===== config.mk =====
export PLATFORM = asap7
export DESIGN_NAME = key_search_scheduler
export DESIGN_NICKNAME = d
export VERILOG_FILES = /design/src/rtl/key_search_pkg.sv /design/src/rtl/rr_idle_picker.sv /design/src/rtl/key_search_scheduler.sv
export SDC_FILE = /design/constraint.sdc
export NUM_CORES = 1
export LEC_CHECK = 0
export BUFFER_PORTS_ARGS = -buffer_cell BUFx3_ASAP7_75t_R
export CAP_MARGIN = 10
export CORE_ASPECT_RATIO = 0.6
export CORE_UTILIZATION = 30
export CORNER = WC
export CTS_CLUSTER_SIZE = 40
export DETAILED_ROUTE_END_ITERATION = 10
export GPL_TIMING_DRIVEN = 0
export HOLD_SLACK_MARGIN = 3.0
export PLACE_DENSITY_LB_ADDON = 0.25
export RECOVER_POWER = 50
export SYNTH_ARGS = -nofsm -noshare
export SYNTH_HDL_FRONTEND = slang
export SYNTH_SLANG_ARGS = --single-unit

===== constraint.sdc =====
# times in ps, capacitances in fF
create_clock -name clk -period 1000 [get_ports clk]
set_clock_uncertainty 5 [all_clocks]
set_input_delay 100 -clock clk [delete_from_list [all_inputs] [get_ports clk]]
set_output_delay 100 -clock clk [all_outputs]
set_load 1 [all_outputs]

===== src/rtl/key_search_pkg.sv =====
// Shared types and parameter defaults for the RC4 key-search scheduler.
package key_search_pkg;

    localparam int               KEY_WIDTH_DEF = 24;
    localparam logic [23:0]      KEY_LIMIT_DEF = 24'h400000;

    typedef enum logic [2:0] {
        ST_IDLE,
        ST_RUN,
        ST_DRAIN,
        ST_FOUND,
        ST_EXHAUSTED
    } state_e;

endpackage


===== src/rtl/rr_idle_picker.sv =====
// Round-robin picker: first non-busy core at or after the pointer, wrapping.
module rr_idle_picker #(
    parameter int NUM_CORES = 4,
    parameter int IDX_W     = 2
) (
    input  logic [NUM_CORES-1:0] busy_i,
    input  logic [IDX_W-1:0]     ptr_i,
    output logic                 valid_o,
    output logic [IDX_W-1:0]     idx_o
);

    int               cand;
    logic [IDX_W-1:0] cand_idx;

    always_comb begin
        valid_o  = 1'b0;
        idx_o    = '0;
        cand     = 0;
        cand_idx = '0;
        for (int k = 0; k < NUM_CORES; k++) begin
            cand = int'(ptr_i) + k;
            if (cand >= NUM_CORES) begin
                cand = cand - NUM_CORES;
            end
            cand_idx = IDX_W'(cand);
            if (!valid_o && !busy_i[cand_idx]) begin
                valid_o = 1'b1;
                idx_o   = cand_idx;
            end
        end
    end

endmodule


===== src/rtl/key_search_scheduler.sv =====
// Hands out sequential keys to a pool of RC4 crack cores and collects the
// first successful decryption or reports that the key space is exhausted.
//
// state     | meaning
// IDLE      | waiting for go
// RUN       | dispatching keys, collecting results
// DRAIN     | all keys issued, waiting for busy cores to finish
// FOUND     | a core reported a valid key; cores aborted (terminal)
// EXHAUSTED | every key failed (terminal)
module key_search_scheduler
    import key_search_pkg::*;
#(
    parameter int                   NUM_CORES = 4,
    parameter int                   KEY_WIDTH = KEY_WIDTH_DEF,
    parameter logic [KEY_WIDTH-1:0] KEY_LIMIT = KEY_WIDTH'(KEY_LIMIT_DEF)
) (
    input  logic                           clk,
    input  logic                           reset,
    input  logic                           go,
    output logic [NUM_CORES-1:0]           core_start,
    output logic [NUM_CORES*KEY_WIDTH-1:0] core_key,
    input  logic [NUM_CORES-1:0]           core_done,
    input  logic [NUM_CORES-1:0]           core_found,
    output logic                           core_abort,
    output logic                           found,
    output logic                           exhausted,
    output logic [KEY_WIDTH-1:0]           found_key,
    output logic [KEY_WIDTH:0]             keys_tried
);

    localparam int IDX_W = (NUM_CORES > 1) ? $clog2(NUM_CORES) : 1;

    state_e                         state_q, state_d;
    logic [KEY_WIDTH:0]             next_key_q, next_key_d;
    logic [KEY_WIDTH:0]             tried_q, tried_d;
    logic [NUM_CORES-1:0]           busy_q, busy_d;
    logic [IDX_W-1:0]               ptr_q, ptr_d;
    logic [NUM_CORES-1:0]           start_q, start_d;
    logic [NUM_CORES*KEY_WIDTH-1:0] key_q, key_d;
    logic [KEY_WIDTH-1:0]           fkey_q, fkey_d;
    logic                           abort_q, found_q, exh_q;

    logic [NUM_CORES-1:0]           done_v, find_v;
    logic [KEY_WIDTH:0]             done_cnt;
    logic [KEY_WIDTH-1:0]           win_key;
    logic                           pick_valid;
    logic [IDX_W-1:0]               pick_idx;
    logic                           limit_reached;

    // Picker sees the registered busy bits, so a core finishing this cycle
    // cannot be re-dispatched before the next one.
    rr_idle_picker #(
        .NUM_CORES (NUM_CORES),
        .IDX_W     (IDX_W)
    ) u_picker (
        .busy_i  (busy_q),
        .ptr_i   (ptr_q),
        .valid_o (pick_valid),
        .idx_o   (pick_idx)
    );

    assign done_v        = core_done & busy_q;
    assign find_v        = done_v & core_found;
    assign limit_reached = (next_key_q >= {1'b0, KEY_LIMIT});

    always_comb begin
        done_cnt = '0;
        win_key  = '0;
        for (int i = 0; i < NUM_CORES; i++) begin
            done_cnt = done_cnt + (KEY_WIDTH+1)'(done_v[i]);
        end
        for (int i = NUM_CORES - 1; i >= 0; i--) begin
            if (find_v[i]) begin
                win_key = key_q[i*KEY_WIDTH +: KEY_WIDTH];
            end
        end
    end

    always_comb begin
        state_d    = state_q;
        next_key_d = next_key_q;
        tried_d    = tried_q;
        busy_d     = busy_q;
        ptr_d      = ptr_q;
        start_d    = '0;
        key_d      = key_q;
        fkey_d     = fkey_q;

        unique case (state_q)
            ST_IDLE: begin
                if (go) begin
                    state_d    = ST_RUN;
                    next_key_d = '0;
                    tried_d    = '0;
                    busy_d     = '0;
                    ptr_d      = '0;
                end
            end

            ST_RUN, ST_DRAIN: begin
                tried_d = tried_q + done_cnt;
                if (|find_v) begin
                    state_d = ST_FOUND;
                    fkey_d  = win_key;
                    busy_d  = '0;
                end else begin
                    busy_d = busy_q & ~done_v;
                    if (state_q == ST_RUN) begin
                        if (!limit_reached && pick_valid) begin
                            for (int i = 0; i < NUM_CORES; i++) begin
                                if (pick_idx == IDX_W'(i)) begin
                                    start_d[i]                        = 1'b1;
                                    key_d[i*KEY_WIDTH +: KEY_WIDTH]   = next_key_q[KEY_WIDTH-1:0];
                                    busy_d[i]                         = 1'b1;
                                end
                            end
                            next_key_d = next_key_q + 1'b1;
                            ptr_d      = (pick_idx == IDX_W'(NUM_CORES - 1)) ? '0 : pick_idx + 1'b1;
                        end
                        if (next_key_d >= {1'b0, KEY_LIMIT}) begin
                            state_d = ST_DRAIN;
                        end
                    end else if (busy_q == '0) begin
                        state_d = ST_EXHAUSTED;
                    end
                end
            end

            ST_FOUND, ST_EXHAUSTED: begin
            end

            default: begin
                state_d = ST_IDLE;
            end
        endcase
    end

    always_ff @(posedge clk or negedge reset) begin
        if (!reset) begin
            state_q    <= ST_IDLE;
            next_key_q <= '0;
            tried_q    <= '0;
            busy_q     <= '0;
            ptr_q      <= '0;
            start_q    <= '0;
            key_q      <= '0;
            fkey_q     <= '0;
            abort_q    <= 1'b0;
            found_q    <= 1'b0;
            exh_q      <= 1'b0;
        end else begin
            state_q    <= state_d;
            next_key_q <= next_key_d;
            tried_q    <= tried_d;
            busy_q     <= busy_d;
            ptr_q      <= ptr_d;
            start_q    <= start_d;
            key_q      <= key_d;
            fkey_q     <= fkey_d;
            abort_q    <= (state_d == ST_FOUND);
            found_q    <= (state_d == ST_FOUND);
            exh_q      <= (state_d == ST_EXHAUSTED);
        end
    end

    assign core_start = start_q;
    assign core_key   = key_q;
    assign core_abort = abort_q;
    assign found      = found_q;
    assign exhausted  = exh_q;
    assign found_key  = fkey_q;
    assign keys_tried = tried_q;

endmodule


==> results of run 1 <==
## stage by stage
step / hold WS (ps) / worst slack, ps
4_1_cts: 21.5 / 113
3_3_place_gp: 78.0 / 131
5_1_grt: 34.7 / 82.0
6_report: 42.6 / 106
2_1_floorplan: 66.8 / 238
3_5_place_dp: 79.1 / 130
## logic make-up after synthesis
group,share of synthesized area [%]
compound gates,20.5
simple gates,21.1
xor+xnor,0.849
other cells,0.0289
fa+ha+maj,0.492
flops,46.1
buf+inv,10.9
## how the worst max path moves through the flow
| stage | startpoint | to | cells past startpoint |
|---|---|---|---|
| global route | busy_q[0] | keys_tried[15] | 14 |
| finish | busy_q[0] | keys_tried[15] | 14 |
| floorplan | busy_q[0] | keys_tried[15] | 14 |
| CTS | busy_q[0] | keys_tried[15] | 14 |
| detailed placement | busy_q[0] | keys_tried[15] | 14 |
| global placement | busy_q[0] | keys_tried[15] | 14 |
## critical path, stage by stage (launching register included)
cell         delay, ps
DFFASRHQNx1         83
BUFx2               52
INVx1               29
NAND2x1             78
BUFx2               84
INVx1               36
FAx1               107
INVx1               31
FAx1                50
MAJx2               58
OR2x2               51
OR5x1               98
OAI21x1             24
OA211x2             42
BUFx2               26
## state kept, by name, indices dropped and copies added (netlist names), 2 cells and up
signal and count:
busy_q 4, core_key 96, core_start 4, found_key 24, keys_tried 25, next_key_q 25, ptr_q 2, state_q 2
## metal layers
layer	share of wire, %	track usage, %	routed length [um]
M5	2.4	1.77	114
M3	43	16.1	2020
M2	42	23.9	1960
M6	0	0	0
M7	0	0	0
M4	12	3.31	553
## layout by cell type (no fill, tap or decap), types with 3 or more instances in the layout
cell type	instances
AND2x2	49
AND3x1	76
AND4x1	96
AND5x1	14
AO21x1	51
AO31x2	6
AO33x2	3
AOI21x1	99
BUFx10	4
BUFx16f	16
BUFx2	169
BUFx3	92
BUFx6f	5
CKINVDCx5p33	3
DFFASRHQNx1	184
FAx1	3
INVx1	199
NAND2x1	7
NAND3x1	4
NOR2x1	20
OA211x2	6
OA21x2	19
OA31x2	7
OA33x2	26
OAI21x1	33
OR2x2	4
OR3x1	30
OR4x1	24
OR5x1	7
TIEHIx1	184
XNOR2x2	7
## final cells by class
cell class / count / share of cell area [%]
Clock buffer: 23 / 3.38
Multi-Input combinational cell: 603 / 35.0
Tap cell: 161 / 2.53
Clock inverter: 9 / 0.945
Tie cell: 184 / 4.34
Inverter: 200 / 4.73
Sequential cell: 184 / 37.7
Buffer: 100 / 4.19
Timing Repair Buffer: 165 / 7.19
## power by group through the flow
stage	Combinational, mW	Sequential [mW]	Clock (mW)
2_1_floorplan	0.0128	0.138	0
5_1_grt	0.0230	0.136	0.193
3_3_place_gp	0.0222	0.139	0
6_report	0.0215	0.136	0.185
4_1_cts	0.0234	0.135	0.187
3_5_place_dp	0.0233	0.138	0
==> results.yml, run 1 <==
status:
  outcome: "finished, violations left"
  violations: "max-slew violations"
floorplanning:
  fp.dieH_um: 19.4
  rows: 64
  dieWidth_um: 31.0
  start_util_pct: 30.2
  dieArea_um2: 601
  boundaryPins: 163
  core_um2: 500
place:
  io_buffer_count: 162
  place_inst: 1596
  routabilityCongestion: 0.586
  hpwl_um: 3510
  dpl-instance-area_um2: 179
global_route:
  overflow: 0
  grt_pass1_wl_um: 6690
  grt_start_max_net_pins: 65
  grt_pass1_vias: 10740
  grt_use_total_pct: 9.16
cells_and_area:
  multi_input_area_um2: 64.9
  n_antenna_cell: 0
  num-fill-cells: 2520
  drive_above_1_share_pct: 29.1
  fin_nets: 1469
  synthToLayoutAreaGrowth_pct: 22.5
  postLayoutCoreUtil_pct: 37.0
  fin_cells: 1629
  finalInstanceArea_um2: 185
  regArea_um2: 69.8
power_and_ir_drop:
  p_int_uw: 250
  sw_frac_of_total_pct: 26.3
  clkPwrFrac_pct: 54.1
  power.density_nw_per_um2: 1850
  ir_worst_vdd_v: 0.00143
  p_total_uw: 342
  switchingPower_uw: 89.8
  pwr-share-comb_pct: 6.3
  p_leak_nw: 2230
  p_seq_share_pct: 39.6
clocking:
  cts_tree: "done"
  clock_latency_ps: 122
  path_clk_slew_ps: 21
  cts_root_buf: "BUFx8"
  clockBufferDepth: 2
  cts_resized: 0
  cts_buffers: 17
  postCtsSetupBuffers: 0
  htreeDepth: 4
  cts_sinks: 184
  postCtsHoldBufs: 1
drt:
  wl_um: 4650
  wl_per_cell_um: 2.86
  vias: 12720
  dr.pass1.iters: 4
  drc: 0
  ant_nets: 0
  drt_first_iter_violations: 353
  vias_per_cell: 7.81
timing:
  fmax_ghz: 1.12
  tns_ps: 0
  fin_crit_sh_pct: 89.4
  rsz0062_at_grt: "false"
  worst_slew_pin_slew_ps: 474
  drv_slew: 189
  finalHoldViolations: 0
  setup-violations-final: 0
  period_minus_slack_ps: 894
  slew_headroom_pct: -48.1
setup_path:
  r2r-end: "keys_tried[15]"
  worstSetupPathType: "reg2reg"
  critPathMaxFanout: 10
  cp.required_ps: 1077
  reg2reg_from: "busy_q[0]"
  regToRegSetupSlack_ps: 106
  rr_worst_depth: 14
  worstSetupEndpointType: "register"
  arrival_ps: 971
  start_kind: "register"
worst_hold_path:
  min_path_type: "in2reg"
  hold_depth: 3
  min_from: "go"
  holdPathEnd: "next_key_q[12]"
logic_synthesis:
  synthFlopType: "DFFASRHQNx1"
  synth_seq_cells: 184
  syn_area_per_cell_um2: 0.139
  yosysTopAreaCell: "DFFASRHQNx1"
  synth_common_cells: "INVx1, DFFASRHQNx1, AOI21x1, AND4x1, BUFx2"
  async_reset_ff_share_pct: 100
  synth_area_leaders: "DFFASRHQNx1, AOI21x1, AND4x1"
  netlist_area_um2: 151
  ys_warn_count: 1
  ys_seq_area_share_pct: 46.1
  yosysMostFrequentCell: "INVx1"
  yosysTopAreaCellShare_pct: 46.1
  synthDistinctLibCells: 38
  netlist_instances: 1088
job:
  maxCapViolations: 0
Note: power is estimated with default switching activity, not from simulation.
==> inputs of run 2 (changes only) <==
--- a/config.mk
+++ b/config.mk
@@ -16,6 +16,7 @@
 export HOLD_SLACK_MARGIN = 3.0
 export PLACE_DENSITY_LB_ADDON = 0.25
 export RECOVER_POWER = 50
+export SKIP_CTS_REPAIR_TIMING = 1
 export SYNTH_ARGS = -nofsm -noshare
 export SYNTH_HDL_FRONTEND = slang
 export SYNTH_SLANG_ARGS = --single-unit
==> constraint.sdc (replaced) <==
# times in ps, capacitances in fF
create_clock -name clk -period 1000 [get_ports clk]
set_clock_uncertainty 5 [all_clocks]
set_input_delay 100 -clock clk [delete_from_list [all_inputs] [get_ports clk]]
set_output_delay 100 -clock clk [all_outputs]
set_load 10 [all_outputs]
==> results.yml, run 2 (same netlist as run 1, synthesis figures left out) <==
global_route:
  grt.m3_usage_pct: 16.1
  grt_busiest_layer: "M2"
  use_m4_pct: 3.32
  grt_start_max_net_pins: 65
  grt_pass1_vias: 10737
  overflow: 0
  grt_use_total_pct: 9.16
  grtUsagem2_pct: 23.9
  grt_pass1_wl_um: 6690
place:
  dpl-instance-area_um2: 179
  routabilityCongestion: 0.586
  hpwl_um: 3510
  io_buffer_count: 162
floorplanning:
  core_um2: 500
  rows: 64
  boundaryPins: 163
  dieArea_um2: 601
  fp.dieH_um: 19.4
  start_util_pct: 30.2
  dieWidth_um: 31.0
setup_path:
  worstSetupEndpointType: "register"
  max_stage_delay_ps: 107
  arrival_ps: 971
  critPathMaxFanout: 10
  slowest_stage: "FAx1"
  worstSetupStartpoint: "busy_q[0]"
  worstSetupPathType: "reg2reg"
  path_cells: "BUFx2 > INVx1 > NAND2x1 > BUFx2 > INVx1 > FAx1 > INVx1 > FAx1 > MAJx2 > OR2x2 > OR5x1 > OAI21x1 > OA211x2 > BUFx2"
  start_kind: "register"
  reg2reg_from: "busy_q[0]"
  cp.required_ps: 1077
power_and_ir_drop:
  power.density_nw_per_um2: 1900
  p_leak_nw: 2230
  ir_worst_vdd_v: 0.00143
  p_total_uw: 352
timing:
  fin_crit_sh_pct: 89.4
  fmax_ghz: 1.12
  setup-violations-final: 0
  slew_headroom_pct: -48.1
  drv_slew: 189
  period_minus_slack_ps: 894
  finalHoldViolations: 0
  worst_slew_pin_slew_ps: 474
  tns_ps: 0
  rsz0062_at_grt: "false"
job:
  maxCapViolations: 0
drt:
  ant_nets: 0
  wl_per_cell_um: 2.86
  vias_per_cell: 7.81
  dr.pass1.iters: 4
  vias: 12727
  drt_first_iter_violations: 353
  wl_um: 4660
  drc: 0
worst_hold_path:
  min_from: "go"
  min_path_type: "in2reg"
cells_and_area:
  mostFrequentLayoutCells: "INVx1, DFFASRHQNx1, TIEHIx1, BUFx2, AOI21x1"
  n_antenna_cell: 0
  finalInstanceArea_um2: 185
  regArea_um2: 69.8
  fin_nets: 1469
  final_common_cell: "INVx1"
  largest_reg_flops: 96
  multi_input_area_um2: 64.9
  num-fill-cells: 2520
  drive_above_1_share_pct: 29.1
  synthToLayoutAreaGrowth_pct: 22.5
clocking:
  clockBufferDepth: 2
  cts_tree: "done"
  htreeDepth: 4
  cts_sinks: 184
  path_clk_slew_ps: 21
  clock_latency_ps: 122
  cts_root_buf: "BUFx8"
  cts_buffers: 17
status:
  outcome: "finished, violations left"
  violations: "max-slew violations"
[run 2: metrics by stage]
stage          cells  utilization [%]  hold slack, ps  setup WS, ps
3_5_place_dp    1596             35.8            79.1           130
2_1_floorplan   1271                -            66.8           230
5_1_grt         1629             37.0            34.7          82.0
6_report        1629             37.0            42.6           106
4_1_cts         1628             37.4           -2.95           113
3_3_place_gp    1594             35.6            78.0           131
[run 2: final cells by class]
type / count / share of cell area, %
well taps: 161 / 2.53
plain buffers: 100 / 4.19
clock buffers: 23 / 3.38
flip-flops and latches: 184 / 37.7
tie cells: 184 / 4.34
multi-input cells: 603 / 35.0
clock inverters: 9 / 0.945
repair buffers: 165 / 7.19
inverters: 200 / 4.73
[run 2: layer usage]
layer	wire length, um	up-vias
M7	0	-
M6	0	0
M5	114	4
M4	555	150
M3	2020	1031
M2	1960	7231
M1	-	4311
[run 2: worst paths after layout]
check | slack [ps] | cells after the start | end
setup / recovery | 106 | 14 | keys_tried[15]
hold / removal | 43 | 3 | next_key_q[12]
setup reg to reg | 106 | 14 | keys_tried[15]
hold reg to reg | 78 | 1 | core_key[54]
max in group asynchronous | 491 | 3 | core_key[80]
min in group asynchronous | 100 | 2 | keys_tried[24]
[run 2: worst max-delay path, delay by kind of cell (launching register included)]
family                     cells  cell delay, ps
adders and majority gates      3             215
AOI/OAI and AO/OA              2              65
DFF                            1              83
and+or+nand+nor                3             227
buffers and inverters          6             259
[run 2: report_power, final]
part           leakage (nW)  internal (mW)  switching, mW
combinational          1590        0.00753         0.0219
clock                   150          0.109         0.0761
sequential              485          0.134        0.00122
total                  2230          0.250         0.0992
==> inputs of run 3 (changes only) <==
--- a/config.mk
+++ b/config.mk
@@ -8,14 +8,17 @@
 export BUFFER_PORTS_ARGS = -buffer_cell BUFx3_ASAP7_75t_R
 export CAP_MARGIN = 10
 export CORE_ASPECT_RATIO = 0.6
+export CORE_MARGIN = 1.2
 export CORE_UTILIZATION = 30
 export CORNER = WC
 export CTS_CLUSTER_SIZE = 40
 export DETAILED_ROUTE_END_ITERATION = 10
+export GPL_ROUTABILITY_DRIVEN = 0
 export GPL_TIMING_DRIVEN = 0
 export HOLD_SLACK_MARGIN = 3.0
 export PLACE_DENSITY_LB_ADDON = 0.25
 export RECOVER_POWER = 50
+export REMOVE_ABC_BUFFERS = 1
 export SKIP_CTS_REPAIR_TIMING = 1
 export SYNTH_ARGS = -nofsm -noshare
 export SYNTH_HDL_FRONTEND = slang
==> results.yml, run 3 (same netlist as run 1, synthesis figures left out) <==
status:
  outcome: "finished, violations left"
  violations: "max-slew violations"
setup_path:
  path_common_cell: "INVx1"
  cp.required_ps: 1075
  worstSetupEndpointType: "register"
  cp_top_family: "simple AND/OR/NAND/NOR gates"
  crit_path_end: "keys_tried[6]"
  max_stage_delay_ps: 134
  slowest_stage: "DFFASRHQNx1"
  worstSetupPathType: "reg2reg"
  path_cells: "INVx1 > NAND2x1 > INVx1 > FAx1 > INVx1 > FAx1 > MAJx2 > OR2x2 > OR5x1 > XNOR2x2 > AND2x2"
  path_depth: 11
  worstSetupStartpoint: "busy_q[0]"
  r2r-end: "keys_tried[6]"
  rr_worst_depth: 11
  reg2reg_from: "busy_q[0]"
  regToRegSetupSlack_ps: 182
  cp_num_buf_inv: 3
  start_kind: "register"
  critPathMaxFanout: 9
  arrival_ps: 893
floorplanning:
  start_util_pct: 30.8
  dieWidth_um: 31.4
  fp.dieH_um: 19.8
  boundaryPins: 163
  dieArea_um2: 621
  rows: 63
  core_um2: 491
power_and_ir_drop:
  p_seq_share_pct: 39.4
  ir_worst_vdd_v: 0.00131
  power.density_nw_per_um2: 1850
  p_leak_nw: 2350
  p_int_uw: 244
  sw_frac_of_total_pct: 28.5
  clkPwrFrac_pct: 51.6
  pwr-share-comb_pct: 8.9
  switchingPower_uw: 98.3
drt:
  drt_first_iter_violations: 248
  wl_um: 4210
  ant_nets: 0
  vias_per_cell: 7.61
  wl_per_cell_um: 2.65
  dr.pass1.iters: 4
  drc: 0
  vias: 12090
job:
  maxCapViolations: 0
cells_and_area:
  synthToLayoutAreaGrowth_pct: 23.0
  largest_reg_flops: 96
  postLayoutCoreUtil_pct: 37.8
  fin_cells: 1588
  fin_nets: 1431
  final_common_cell: "INVx1"
  finalInstanceArea_um2: 186
  n_antenna_cell: 0
  drive_above_1_share_pct: 27.4
  mostFrequentLayoutCells: "INVx1, DFFASRHQNx1, TIEHIx1, AOI21x1, AND4x1"
timing:
  rsz0062_at_grt: "false"
  fmax_ghz: 1.22
  period_minus_slack_ps: 818
  fin_crit_sh_pct: 81.8
  slew_headroom_pct: -77.1
  setup-violations-final: 0
  worst_slew_pin_slew_ps: 567
  finalHoldViolations: 0
  hold_slack_ps: 41.7
  drv_slew: 189
clocking:
  clockBufferDepth: 2
  cts_root_buf: "BUFx8"
  cts_buffers: 17
  path_clk_slew_ps: 20
  cts_tree: "done"
  cts_sinks: 184
  clock_latency_ps: 117
  htreeDepth: 4
global_route:
  grt_start_max_net_pins: 76
  overflow: 0
  grt_pass1_vias: 10421
  grt_pass1_wl_um: 6270
  grt_use_total_pct: 8.14
place:
  place_inst: 1553
  hpwl_um: 3180
  io_buffer_count: 162
  dpl-instance-area_um2: 180
worst_hold_path:
  min_path_type: "in2reg"
[run 3: cell types whose count changed in the layout (fill, tap and decap cells not counted), moves of 2 or more]
| cell | previous run | this run |
|---|---|---|
| BUFx6f | 5 | 49 |
| BUFx12f | 0 | 2 |
| INVx6 | 0 | 2 |
| BUFx4f | 1 | 3 |
| BUFx3 | 92 | 90 |
| BUFx2 | 169 | 81 |
| INVx4 | 1 | 4 |
[run 3: worst min path at each step]
stage	from	end	cells past startpoint
5_1_grt	go	next_key_q[4]	3
6_report	go	next_key_q[4]	3
2_1_floorplan	reset	busy_q[0]	0
3_5_place_dp	core_key[67]	core_key[67]	1
4_1_cts	reset	keys_tried[24]	1
3_3_place_gp	core_key[21]	core_key[21]	1
[run 3: area by class of cell]
type                    count  area (um2)
inverters                 200        8.78
tie cells                 184        8.05
flip-flops and latches    184        69.8
clock buffers              21        5.86
repair buffers            227        22.5
fillers                  2433         305
clock inverters            11        1.47
multi-input cells         603        64.9
well taps                 158        4.61
[run 3: per-stage QoR]
stage	setup slack, ps	TNS [ps]	power [mW]
6_report	182	0	0.345
5_1_grt	149	0	0.356
4_1_cts	183	0	0.350
3_5_place_dp	187	0	0.171
3_3_place_gp	-440	-33173	0.170
2_1_floorplan	-27.4	-83.9	0.160
[run 3: routing by layer]
metal  GRT usage, %  routed length (um)  vias to the layer above
M3             14.2                1790                      749
M7                0                   0                        -
M5             1.37                 102                        0
M6                0                   0                        0
M2             21.5                1870                     6985
M4             3.06                 440                      121
M1                -                   -                     4235
[run 3: power groups by stage]
| stage | clock [mW] | sequential, mW | combinational (mW) |
|---|---|---|---|
| 2_1_floorplan | 0 | 0.138 | 0.0216 |
| 3_3_place_gp | 0 | 0.139 | 0.0310 |
| 3_5_place_dp | 0 | 0.138 | 0.0327 |
| 4_1_cts | 0.181 | 0.135 | 0.0328 |
| 5_1_grt | 0.187 | 0.136 | 0.0324 |
| 6_report | 0.178 | 0.136 | 0.0308 |
[run 3: worst min-delay path, delay by kind of cell]
| kind | cells | cell delay (ps) |
|---|---|---|
| buffers and inverters | 1 | 27 |
| AO/OA/AOI/OAI | 2 | 57 |
